--- src/rtl/wb_stage.sv ---
// Writeback stage: a two-entry in-order buffer between execute/load and the register file.
// Loads wait at the head for ld_data. One registered write per cycle. Execute is held off until the register-file clear has finished.
module wb_stage #(
  parameter int DEPTH       = 2,
  parameter int INIT_CYCLES = 32
) (
  input  logic        clk,
  input  logic        rst,
  input  logic        ex_valid,
  output logic        ex_ready,
  input  logic [4:0]  ex_rd,
  input  logic [31:0] ex_data,
  input  logic        ex_is_load,
  input  logic        ld_valid,
  input  logic [31:0] ld_data,
  output logic        rf_we,
  output logic [4:0]  rf_rd,
  output logic [31:0] rf_data,
  input  logic [4:0]  chk_rs1,
  input  logic [4:0]  chk_rs2,
  output logic        haz1,
  output logic        haz2,
  output logic        ld_err
);

  // Handshake: an offer transfers at a rising edge where ex_valid and ex_ready are both high.
  // ex_ready does not depend on ex_valid, and execute must keep its fields stable until the transfer.

  localparam logic [5:0] INIT_LAST = 6'(INIT_CYCLES);

  logic [5:0]  init_cnt;
  logic        init_done;

  // Slot 0 is always the head. Slot 1 is valid only when slot 0 is valid.
  logic        v0, v1;
  logic        w0, w1;
  logic [4:0]  rd0, rd1;
  logic [31:0] d0, d1;

  logic [1:0]  occ;
  logic        push;
  logic        pop;
  logic        merge;
  logic        stray_ld;
  logic [31:0] new_data;

  always_ff @(posedge clk or posedge rst) begin
    if (rst) begin
      init_cnt <= '0;
    end else if (init_cnt < INIT_LAST) begin
      init_cnt <= init_cnt + 6'd1;
    end
  end

  assign init_done = (init_cnt == INIT_LAST);

  assign occ      = {1'b0, v0} + {1'b0, v1};
  assign ex_ready = init_done && (occ < 2'(DEPTH));
  assign push     = ex_valid && ex_ready;
  assign pop      = v0 && !w0;
  assign merge    = v0 && w0 && ld_valid;
  assign stray_ld = ld_valid && !(v0 && w0);
  // Load entries carry no meaningful data until the merge.
  assign new_data = ex_is_load ? 32'd0 : ex_data;

  always_ff @(posedge clk or posedge rst) begin
    if (rst) begin
      v0  <= 1'b0;
      w0  <= 1'b0;
      rd0 <= '0;
      d0  <= '0;
      v1  <= 1'b0;
      w1  <= 1'b0;
      rd1 <= '0;
      d1  <= '0;
    end else if (pop) begin
      if (push) begin
        // A push alongside a pop implies occupancy 1, so the new entry becomes the head.
        v0  <= 1'b1;
        w0  <= ex_is_load;
        rd0 <= ex_rd;
        d0  <= new_data;
      end else begin
        v0  <= v1;
        w0  <= w1;
        rd0 <= rd1;
        d0  <= d1;
        v1  <= 1'b0;
        w1  <= 1'b0;
      end
    end else begin
      if (merge) begin
        d0 <= ld_data;
        w0 <= 1'b0;
      end
      if (push) begin
        if (!v0) begin
          v0  <= 1'b1;
          w0  <= ex_is_load;
          rd0 <= ex_rd;
          d0  <= new_data;
        end else begin
          v1  <= 1'b1;
          w1  <= ex_is_load;
          rd1 <= ex_rd;
          d1  <= new_data;
        end
      end
    end
  end

  always_ff @(posedge clk or posedge rst) begin
    if (rst) begin
      rf_we   <= 1'b0;
      rf_rd   <= '0;
      rf_data <= '0;
    end else if (pop) begin
      rf_we   <= (rd0 != 5'd0);
      rf_rd   <= rd0;
      rf_data <= d0;
    end else begin
      rf_we   <= 1'b0;
    end
  end

  always_ff @(posedge clk or posedge rst) begin
    if (rst) begin
      ld_err <= 1'b0;
    end else if (stray_ld) begin
      ld_err <= 1'b1;
    end
  end

  // The in-flight register-file write counts as pending until it lands.
  always_comb begin
    haz1 = 1'b0;
    haz2 = 1'b0;
    if (chk_rs1 != 5'd0) begin
      haz1 = (v0 && (rd0 == chk_rs1)) || (v1 && (rd1 == chk_rs1)) ||
             (rf_we && (rf_rd == chk_rs1));
    end
    if (chk_rs2 != 5'd0) begin
      haz2 = (v0 && (rd0 == chk_rs2)) || (v1 && (rd1 == chk_rs2)) ||
             (rf_we && (rf_rd == chk_rs2));
    end
  end

endmodule

--- config.mk ---
export PLATFORM = asap7
export DESIGN_NAME = wb_stage
export DESIGN_NICKNAME = d
export VERILOG_FILES = /design/src/rtl/wb_stage.sv
export SDC_FILE = /design/constraint.sdc
export NUM_CORES = 1
export LEC_CHECK = 0
export ABC_CLOCK_PERIOD_IN_PS = 1760
export BUFFER_PORTS_ARGS = -buffer_cell BUFx2_ASAP7_75t_R
export CORE_MARGIN = 2
export CORE_UTILIZATION = 44
export CORNER = WC
export DETAILED_ROUTE_END_ITERATION = 16
export PLACE_DENSITY = 0.63
export SKIP_LAST_GASP = 1
export SLEW_MARGIN = 20
export SYNTH_ARGS = -nofsm -noshare
export SYNTH_HDL_FRONTEND = slang
export SYNTH_SLANG_ARGS = --single-unit
export TNS_END_PERCENT = 100
--- constraint.sdc ---
# times in ps, capacitances in fF
create_clock -name clk -period 1760 [get_ports clk]
set_input_delay 88 -clock clk [delete_from_list [all_inputs] [get_ports clk]]
set_output_delay 88 -clock clk [all_outputs]
set_load 0.5 [all_outputs]
==> flow_metrics.tcl, run 1 <==
set metrics [dict create \
    status "finished clean" \
    p_switching_uw 137 \
    gp_congestion 0.548 \
    drt_iter0_drc 162 \
    cts-root-buf "BUFx4" \
    hold_viol_final 0 \
    place_hpwl_um 1560 \
    worst_ep_arrival_time_ps 830 \
    die_x_um 19.2 \
    p_leak_nw 1120 \
    grt_max_degree 85 \
    grt_pass1_wl_um 3580 \
    worst_setup_path_start_kind "flip-flop" \
    crit_path_end_kind "flip-flop" \
    timing.fmax_mhz 1350 \
    netSwitchingFraction_pct 33.7 \
    die_h_um 19.2 \
    hp-class "primary input to flip-flop" \
    peakVddDrop_uv 1040 \
    slew_headroom_pct 10.3 \
    drc_errors 0 \
    syn_area_per_cell_um2 0.143 \
    cts_tree "built" \
    crit_type "flip-flop to flip-flop" \
    dp_cells 1026 \
    grt_usage_pct 7.54 \
    final_area_um2 123 \
    cts.sinks 123 \
    vias_per_cell 6.92 \
    tightest_slew_ps 287 \
    drv_slew 0 \
    place_area_um2 117 \
    start_util_pct 45.4 \
    routed_wl_um 2320 \
    dr.pass1.iters 4 \
    yosysWarnings 1 \
    synthCells 710 \
    num_vias 7355 \
    numCtsBuffers 17 \
    pwr-share-seq_pct 34.8 \
    powerDensity_nw_per_um2 3310 \
    setup_viol 0 \
    max_stage_delay_ps 176 \
    wl_m2_um 906 \
    holdWs_ps 7.90 \
    finalCritPeriodShare_pct 42.2 \
    grt-ovfl-total 0 \
    dr_wl_m4_um 251 \
    rsz0062_at_grt "false" \
    maxCapViolations 0 \
    critical_path.max_fanout 84 \
    ios 126 \
    async_reset_ff_share_pct 100 \
    crit_chain "INVx1 -> AND2x2 -> BUFx5 -> AND3x1 -> AO21x1 -> OA21x2" \
    cts_resized 0 \
    io_buffers 125 \
    critical_path_required_ps 1847 \
    syn-cell-area_um2 102 \
    synth_seq_area_share_pct 45.8 \
    cts_buffer_depth 2 \
    power_uw 406 \
    dieArea_um2 369 \
    drive_gt1_share_pct 38.1 \
    core_area_um2 225 \
    wl_m3_um 1060 \
    ys_seq_elements 123 \
    area_growth_pct 20.4 \
    nets 1026 \
    postRouteAntennaNets 0 \
    clk-insertion-delay-late_ps 121 \
    grt_pass1_vias 6553 \
    clk_pin_slew_ps 21 \
    wl_per_cell_um 2.18 \
    synth.distinct_cells 29 \
    critPathSlowestCell "DFFASRHQNx1" \
    tns_ps 0 \
    pwr-share-comb_pct 47.5 \
    skew_ps 7.48 \
    antennaDiodeCount 0 \
    p_int_uw 268 \
    ys.flop_type "DFFASRHQNx1" \
    power_frac_clock_pct 17.7 \
    period_needed_ps 743 \
    final_cells 1063 \
    rows 55 \
    htree_levels 4 \
]
power groups by stage:
stage / Combinational [mW] / Sequential, mW / Clock, mW
4_1_cts: 0.192 / 0.141 / 0.0725
3_3_place_gp: 0.191 / 0.142 / 0
2_1_floorplan: 0.167 / 0.138 / 0
6_report: 0.193 / 0.141 / 0.0718
5_1_grt: 0.203 / 0.143 / 0.0750
3_5_place_dp: 0.192 / 0.142 / 0
synthesized netlist by cell type (all sizes together) (7+ instances only):
| cell | count | area, um2 |
|---|---|---|
| INV | 56 | 2.45 |
| BUF | 50 | 3.76 |
| OR3 | 9 | 0.787 |
| XNOR2 | 11 | 1.76 |
| AND2 | 40 | 3.50 |
| AND3 | 35 | 3.06 |
| OA21 | 111 | 11.3 |
| AO21 | 51 | 4.46 |
| AO221 | 34 | 4.96 |
| DFFASRHQN | 123 | 46.6 |
| AND4 | 7 | 0.714 |
| NAND2 | 103 | 9.01 |
| NOR2 | 36 | 3.15 |
| XOR2 | 18 | 2.89 |
timing repair:
item                                   CTS  global route
endpoints found under the hold margin    0             5
hold buffers                             0             5
setup endpoints to repair                0             0
setup buffers                            0             0
sequential cells by signal, summed over array words and instances (netlist names), 5 cells and up:
register  flops
d0           32
d1           32
rf_data      32
init_cnt      6
rd0           5
rd1           5
rf_rd         5
cell families (layout without fill, tap and decap cells):
kind of cell | after synthesis | after routing | synth area share, %
buffers and inverters | 106 | 227 | 6.10
flip-flops | 123 | 123 | 45.8
AND/OR/NAND/NOR | 240 | 240 | 21.0
other | 1 | 123 | 0.0429
AO/OA/AOI/OAI | 211 | 211 | 22.5
XOR/XNOR | 29 | 29 | 4.57
layer usage:
layer | vias to the layer above | share of wire, % | track usage [%]
M1 | 2750 | - | -
M2 | 4080 | 39 | 17.4
M3 | 436 | 46 | 14.0
M4 | 89 | 11 | 3.32
M5 | 0 | 4.1 | 2.38
M6 | 0 | 0 | 0
M7 | - | 0 | 0
critical path, delay by kind of cell, from the launching register on:
| family | cells | cell delay, ps |
|---|---|---|
| compound gates | 2 | 60 |
| buf+inv | 2 | 231 |
| flops | 1 | 176 |
| simple gates | 2 | 184 |
final cells by class:
cell class / count / area (um2)
Fill cell: 1221 / 102
Multi-Input combinational cell: 480 / 49.0
Sequential cell: 123 / 46.6
Timing Repair Buffer: 141 / 10.7
Tie cell: 123 / 5.38
Clock buffer: 27 / 5.06
Tap cell: 110 / 3.21
Inverter: 56 / 2.49
Clock inverter: 3 / 0.248
cell usage in the layout (no fill, tap or decap), types with 2 or more instances in the layout:
cell           n
BUFx2        137
DFFASRHQNx1  123
TIEHIx1      123
OA21x2       111
NAND2x1      103
INVx1         55
AO21x1        51
AND2x2        40
NOR2x1        36
AND3x1        35
AO221x1       34
BUFx10        22
XOR2x2        18
XNOR2x2       11
OR3x1          9
AND4x1         7
AO222x2        4
BUFx5          4
OR2x2          3
AOI21x1        3
OR5x1          3
OR4x1          3
INVx4          3
BUFx8          3
OA211x2        2
final timing paths:
path	to	slack [ps]	cells after the start	start
setup / recovery	d0[12]$_DFF_PP0_	1017	6	v0$_DFFE_PP0P_
hold / removal	ld_err$_DFFE_PP0P_	8	2	ld_valid
setup reg to reg	d0[12]$_DFF_PP0_	1017	6	v0$_DFFE_PP0P_
hold reg to reg	init_cnt[5]$_DFFE_PP0N_	92	1	init_cnt[5]$_DFFE_PP0N_
max in group asynchronous	d0[22]$_DFF_PP0_	1510	3	rst
min in group asynchronous	rf_data[4]$_DFFE_PP0P_	15	2	rst
through the flow:
| step | utilization, % | setup WS, ps |
|---|---|---|
| global placement | 51.9 | 1025 |
| CTS | 54.3 | 1015 |
| floorplan | - | 1089 |
| global route | 54.6 | 1020 |
| finish | 54.6 | 1017 |
| detailed placement | 51.9 | 1021 |
No activity file was read; power rests on OpenSTA's default activity.
==> inputs of run 2 (changes only) <==
--- a/config.mk
+++ b/config.mk
@@ -5,13 +5,13 @@
 export SDC_FILE = /design/constraint.sdc
 export NUM_CORES = 1
 export LEC_CHECK = 0
-export ABC_CLOCK_PERIOD_IN_PS = 1760
+export ABC_CLOCK_PERIOD_IN_PS = 640
 export BUFFER_PORTS_ARGS = -buffer_cell BUFx2_ASAP7_75t_R
 export CORE_MARGIN = 2
 export CORE_UTILIZATION = 44
 export CORNER = WC
 export DETAILED_ROUTE_END_ITERATION = 16
-export PLACE_DENSITY = 0.63
+export PLACE_DENSITY = 0.65
 export SKIP_LAST_GASP = 1
 export SLEW_MARGIN = 20
 export SYNTH_ARGS = -nofsm -noshare
==> constraint.sdc (replaced) <==
# times in ps, capacitances in fF
create_clock -name clk -period 640 [get_ports clk]
set_input_delay 32 -clock clk [delete_from_list [all_inputs] [get_ports clk]]
set_output_delay 32 -clock clk [all_outputs]
set_load 0.5 [all_outputs]
==> run 2 against run 1 <==
  * Clock skew increased by 0.085 ps
  * Register-to-register slack got worse by 920 ps
  * Sequential cell count unchanged
  * Die area unchanged
  * Global-route usage increased by 0.40 points
  * Maximum frequency increased by 37%
  * First-iteration DRC count increased by 19%
  * Wire length increased by 5.3%
  * Cell area increased by 7.1%
  * Setup slack got worse by 920 ps
  * Critical path depth unchanged
==> flow_metrics.tcl, run 2 (synthesized netlist as in run 1, its figures left out) <==
set metrics [dict create \
    status "finished clean" \
    grt_max_degree 65 \
    htree_levels 4 \
    peakVddDrop_uv 2960 \
    hp-start "ex_data[3]" \
    grt_usage_pct 7.94 \
    io_buffers 125 \
    skew_ps 7.57 \
    clk_pin_slew_ps 21 \
    grt_pass1_vias 7403 \
    vias_per_cell 6.67 \
    cts.sinks 123 \
    path_delay_family "simple AND/OR/NAND/NOR gates" \
    num_vias 7900 \
    routed_wl_um 2440 \
    drt_iter0_drc 192 \
    critical_path_required_ps 728 \
    rsz0062_at_grt "false" \
    numCtsBuffers 17 \
    cts_resized 0 \
    die_x_um 19.2 \
    tns_ps 0 \
    place_hpwl_um 1650 \
    worst_setup_path_start_kind "flip-flop" \
    gp_congestion 0.553 \
    nets 1146 \
    max_stage_delay_ps 109 \
    core_area_um2 225 \
    cp.buffers_inverters 1 \
    r2r_slack_ps 100 \
    holdPathEnd "d1[3]$_DFFE_PP0P_" \
    final_cells 1184 \
    crit_type "flip-flop to flip-flop" \
    wl_per_cell_um 2.06 \
    grt-ovfl-total 0 \
    cts_buffer_depth 2 \
    critPathSlowestCell "DFFASRHQNx1" \
    period_needed_ps 540 \
    final_cell_mix "251 x BUFx2, 123 x DFFASRHQNx1, 123 x TIEHIx1" \
    timing.final.ws_setup_ps 99.5 \
    worst_ep_arrival_time_ps 629 \
    reg2reg_to "d0[13]$_DFF_PP0_" \
    postRouteAntennaNets 0 \
    cts_tree "built" \
    critical_path.max_fanout 35 \
    dieArea_um2 369 \
    cts-root-buf "BUFx4" \
    powerDensity_nw_per_um2 8600 \
    area_growth_pct 29.0 \
    dr.pass1.iters 4 \
    drv_slew 0 \
    maxCapViolations 0 \
    crit_path_end_kind "flip-flop" \
    layout_commonest_cell "BUFx2" \
    dp_cells 1039 \
    setup_viol 0 \
    crit_chain "AND4x1 -> AND5x2 -> BUFx3 -> AND3x1 -> AO21x1 -> OA21x2" \
    start_util_pct 45.4 \
    rr_startpoint "init_cnt[0]$_DFFE_PP0N_" \
    p_leak_nw 1240 \
    rows 55 \
    drive_gt1_share_pct 45.1 \
    die_h_um 19.2 \
    r2r_cells 6 \
    clk-insertion-delay-late_ps 122 \
    drc_errors 0 \
    dp_slack_ps 117 \
    reg_top3 "d0 (32), d1 (32), rf_data (32)" \
    hold_path_depth 4 \
    grt_pass1_wl_um 3800 \
    hp-class "primary input to flip-flop" \
    ios 126 \
    num-fill-cells 1225 \
    tightest_slew_ps 225 \
    finalCritPeriodShare_pct 84.4 \
    slew_headroom_pct 29.7 \
    antennaDiodeCount 0 \
    hold_viol_final 0 \
    timing.fmax_mhz 1850 \
]
-- run 2: cell count changes in the layout (fill, tap and decap cells not counted) --
cell    change
BUFx10      -4
BUFx8       +2
INVx3       +1
BUFx5       -3
BUFx2     +114
BUFx3       +8
BUFx6f      +3
-- run 2: how the worst max path moves through the flow --
stage	startpoint	to	slack [ps]	depth (start not counted)
detailed placement	init_cnt[0]$_DFFE_PP0N_	d0[8]$_DFF_PP0_	117	6
CTS	init_cnt[0]$_DFFE_PP0N_	d0[8]$_DFF_PP0_	111	6
floorplan	rst	d0[0]$_DFF_PP0_	25	1
finish	init_cnt[0]$_DFFE_PP0N_	d0[13]$_DFF_PP0_	100	6
global placement	v0$_DFFE_PP0P_	d0[19]$_DFF_PP0_	120	5
global route	init_cnt[0]$_DFFE_PP0N_	d0[11]$_DFF_PP0_	87	6
-- run 2: power breakdown --
part	switching (mW)	total, mW	internal (mW)
Combinational	0.250	0.556	0.306
Sequential	0.0649	0.382	0.317
Clock	0.0696	0.192	0.122
-- run 2: repair_timing --
| action | CTS | global route |
|---|---|---|
| setup buffers | 0 | 0 |
| hold endpoints to repair | 133 | 12 |
| hold buffers | 102 | 12 |
| setup endpoints to repair | 0 | 0 |
-- run 2: layer usage --
layer | GRT usage, % | vias to the layer above | routed length (um)
M7 | 0 | - | 0
M6 | 0 | 0 | 0
M5 | 2.77 | 0 | 120
M4 | 2.59 | 90 | 243
M3 | 15.6 | 455 | 1160
M2 | 17.9 | 4364 | 917
M1 | - | 2991 | -
-- run 2: through the flow --
stage | cell area (um2) | power [mW] | hold slack [ps] | util (%)
CTS | 130 | 1.13 | 0.0570 | 58.1
global route | 131 | 1.17 | -1.49 | 58.5
finish | 131 | 1.13 | 5.61 | 58.5
floorplan | 107 | 0.836 | 42.6 | -
global placement | 118 | 0.923 | 76.3 | 52.5
detailed placement | 118 | 0.926 | 75.4 | 52.5
-- run 2: worst reg2reg max path: stages (launching register included) --
cell and delay, ps:
DFFASRHQNx1 109, AND4x1 64, AND5x2 101, BUFx3 97
AND3x1 78, AO21x1 26, OA21x2 32
-- run 2: layout make-up --
| cell class | instances | area [um2] | area share [%] |
|---|---|---|---|
| clock buffer | 27 | 4.87 | 3.71 |
| tap | 110 | 3.21 | 2.44 |
| sequential | 123 | 46.6 | 35.5 |
| inverter | 56 | 2.49 | 1.90 |
| tie | 123 | 5.38 | 4.10 |
| multi-input combinational | 480 | 49.0 | 37.3 |
| timing repair buffer | 261 | 19.5 | 14.8 |
| clock inverter | 4 | 0.321 | 0.244 |
==> inputs of run 3 (changes only) <==
--- a/config.mk
+++ b/config.mk
@@ -5,13 +5,14 @@
 export SDC_FILE = /design/constraint.sdc
 export NUM_CORES = 1
 export LEC_CHECK = 0
-export ABC_CLOCK_PERIOD_IN_PS = 640
+export ABC_AREA = 1
+export ABC_CLOCK_PERIOD_IN_PS = 560
 export BUFFER_PORTS_ARGS = -buffer_cell BUFx2_ASAP7_75t_R
 export CORE_MARGIN = 2
 export CORE_UTILIZATION = 44
 export CORNER = WC
 export DETAILED_ROUTE_END_ITERATION = 16
-export PLACE_DENSITY = 0.65
+export PLACE_DENSITY = 0.62
 export SKIP_LAST_GASP = 1
 export SLEW_MARGIN = 20
 export SYNTH_ARGS = -nofsm -noshare
==> constraint.sdc (replaced) <==
# times in ps, capacitances in fF
create_clock -name clk -period 560 [get_ports clk]
set_input_delay 28 -clock clk [delete_from_list [all_inputs] [get_ports clk]]
set_output_delay 28 -clock clk [all_outputs]
set_load 0.5 [all_outputs]
==> run 3 against run 2 <==
  * Clock power increased by 9%
  * Sequential share of layout area decreased by 5.4 points
  * Sequential power increased by 12%
  * Synthesized area increased by 16%
  * Wire length increased by 12%
  * Cell area increased by 18%
  * Final cell count increased by 20%
==> flow_metrics.tcl, run 3 <==
set metrics [dict create \
    status "finished clean" \
    nets 1377 \
    num-fill-cells 1490 \
    cts_tree "built" \
    layout_commonest_cell "BUFx2" \
    area_growth_pct 30.5 \
    worst_setup_path_start_kind "flip-flop" \
    skew_ps 8.70 \
    drc_errors 0 \
    final_cell_mix "348 x BUFx2, 123 x DFFASRHQNx1, 123 x TIEHIx1" \
    setup_viol 0 \
    die_h_um 20.4 \
    wl_m2_um 1060 \
    critical_path.max_fanout 16 \
    maxCapViolations 0 \
    critical_path_required_ps 651 \
    grt_max_degree 59 \
    cts.sinks 123 \
    worst_ep_arrival_time_ps 625 \
    tns_ps 0 \
    cts-root-buf "BUFx4" \
    tightest_slew_ps 241 \
    p_leak_nw 1460 \
    grt_usage_pct 8.07 \
    crit_path_end_kind "flip-flop" \
    grt-ovfl-total 0 \
    drv_slew 0 \
    reg_top3 "d0 (32), d1 (32), rf_data (32)" \
    gp_congestion 0.539 \
    routed_wl_um 2740 \
    rows 60 \
    wl_per_cell_um 1.92 \
    r2r_slack_ps 26 \
    start_util_pct 44.7 \
    utilization_pct 58.4 \
    synth_seq_area_share_pct 39.3 \
    grt_pass1_vias 8628 \
    dr.pass1.iters 2 \
    numCtsBuffers 17 \
    core_area_um2 265 \
    hp-class "primary input to flip-flop" \
    ys.flop_type "DFFASRHQNx1" \
    syn-cell-area_um2 119 \
    place_hpwl_um 1860 \
    synthCells 845 \
    crit_type "flip-flop to flip-flop" \
    ys_seq_elements 123 \
    synth.distinct_cells 27 \
    final_area_um2 155 \
    clk-insertion-delay-late_ps 124 \
    vias_per_cell 6.35 \
    postRouteAntennaNets 0 \
    dp_cells 1180 \
    synth_top_area_share_pct 39.3 \
    synth_area_leader_cell "DFFASRHQNx1" \
    synth_most_common_cell "DFFASRHQNx1" \
    place_area_um2 134 \
    yosysWarnings 1 \
    finalCritPeriodShare_pct 95.3 \
    dieArea_um2 417 \
    syn_area_per_cell_um2 0.140 \
    synthTopCellsByArea "DFFASRHQNx1 39%, OAI21x1 11%, NAND2x1 7.5%" \
    drt_iter0_drc 211 \
    timing.fmax_mhz 1870 \
    synth.top_cells.by_count "123 x DFFASRHQNx1, 114 x OAI21x1, 101 x NAND2x1, 100 x INVx1, 73 x NOR2x1" \
    wl_m3_um 1360 \
    peakVddDrop_uv 4750 \
    antennaDiodeCount 0 \
    rsz0062_at_grt "false" \
    drive_gt1_share_pct 39.5 \
    clk_pin_slew_ps 22 \
    num_vias 9055 \
    htree_levels 4 \
    dr_wl_m4_um 212 \
    async_reset_ff_share_pct 100 \
    final_cells 1426 \
    ios 126 \
    grt_pass1_wl_um 4390 \
    slew_headroom_pct 24.7 \
    powerDensity_nw_per_um2 9240 \
    die_x_um 20.4 \
    io_buffers 125 \
    cts_buffer_depth 2 \
    period_needed_ps 534 \
    cts_setup_buffers 0 \
    hold_viol_final 0 \
]
[run 3: final timing paths]
kind / to / depth (start not counted) / from
min in group asynchronous: rf_data[20]$_DFFE_PP0P_ / 6 / rst
max: d0[28]$_DFF_PP0_ / 9 / v0$_DFFE_PP0P_
min reg2reg: w1$_DFFE_PP0P_ / 1 / w1$_DFFE_PP0P_
min: d1[29]$_DFFE_PP0P_ / 5 / ex_data[29]
max reg2reg: d0[28]$_DFF_PP0_ / 9 / v0$_DFFE_PP0P_
max in group asynchronous: d1[21]$_DFFE_PP0P_ / 7 / rst
[run 3: worst max-delay path: stages (launching register included)]
cell and delay (ps):
DFFASRHQNx1 130, NOR2x2 39, INVx2 21, NAND2x2 26, NOR3x2 41, AOI21x1 30, BUFx2 91, NAND2x1 46
NAND3x2 37, BUFx2 33
[run 3: cells by family (layout without fill, tap and decap cells)]
group | Yosys count | count (layout) | share of synthesized area (%)
buf+inv | 158 | 497 | 7.76
xor+xnor | 34 | 34 | 4.60
compound gates | 237 | 237 | 21.6
simple gates | 292 | 292 | 26.7
other cells | 1 | 123 | 0.0369
flops | 123 | 123 | 39.3
[run 3: per-layer routing]
metal  up-vias  GRT usage, %  part of all wire [%]
M7           -             0                     0
M6           0             0                     0
M5           0          2.05                   3.7
M4          84          2.23                   7.7
M3         428          16.7                    50
M2        5063          18.3                    39
M1        3480             -                     -
[run 3: repair_timing]
item,4_1_cts,5_1_grt
endpoints found under the hold margin,122,5
hold buffers,209,5
endpoints found under the setup margin,0,0
[run 3: power by group]
part	switching, mW	total (mW)	internal, mW
Clock	0.0918	0.209	0.117
Combinational	0.414	0.791	0.375
Sequential	0.0748	0.429	0.354
Total	0.581	1.43	0.846
[run 3: stage by stage]
| stage | worst slack, ps | power [mW] | hold slack [ps] |
|---|---|---|---|
| 3_3_place_gp | 67.9 | 1.13 | 72.1 |
| 5_1_grt | 3.99 | 1.49 | 3.15 |
| 2_1_floorplan | 105 | 1.03 | 37.9 |
| 4_1_cts | 29.5 | 1.43 | 0.302 |
| 3_5_place_dp | 60.7 | 1.14 | 72.1 |
| 6_report | 26.2 | 1.43 | 4.52 |
[run 3: cell type report]
class	instances	area (um2)	area share [%]
Sequential cell	123	46.6	30.1
Timing Repair Buffer	364	27.1	17.5
Tie cell	123	5.38	3.48
Tap cell	120	3.50	2.26
Clock inverter	13	1.14	0.735
Multi-Input combinational cell	563	62.7	40.5
Inverter	101	4.53	2.93
Clock buffer	19	3.72	2.40
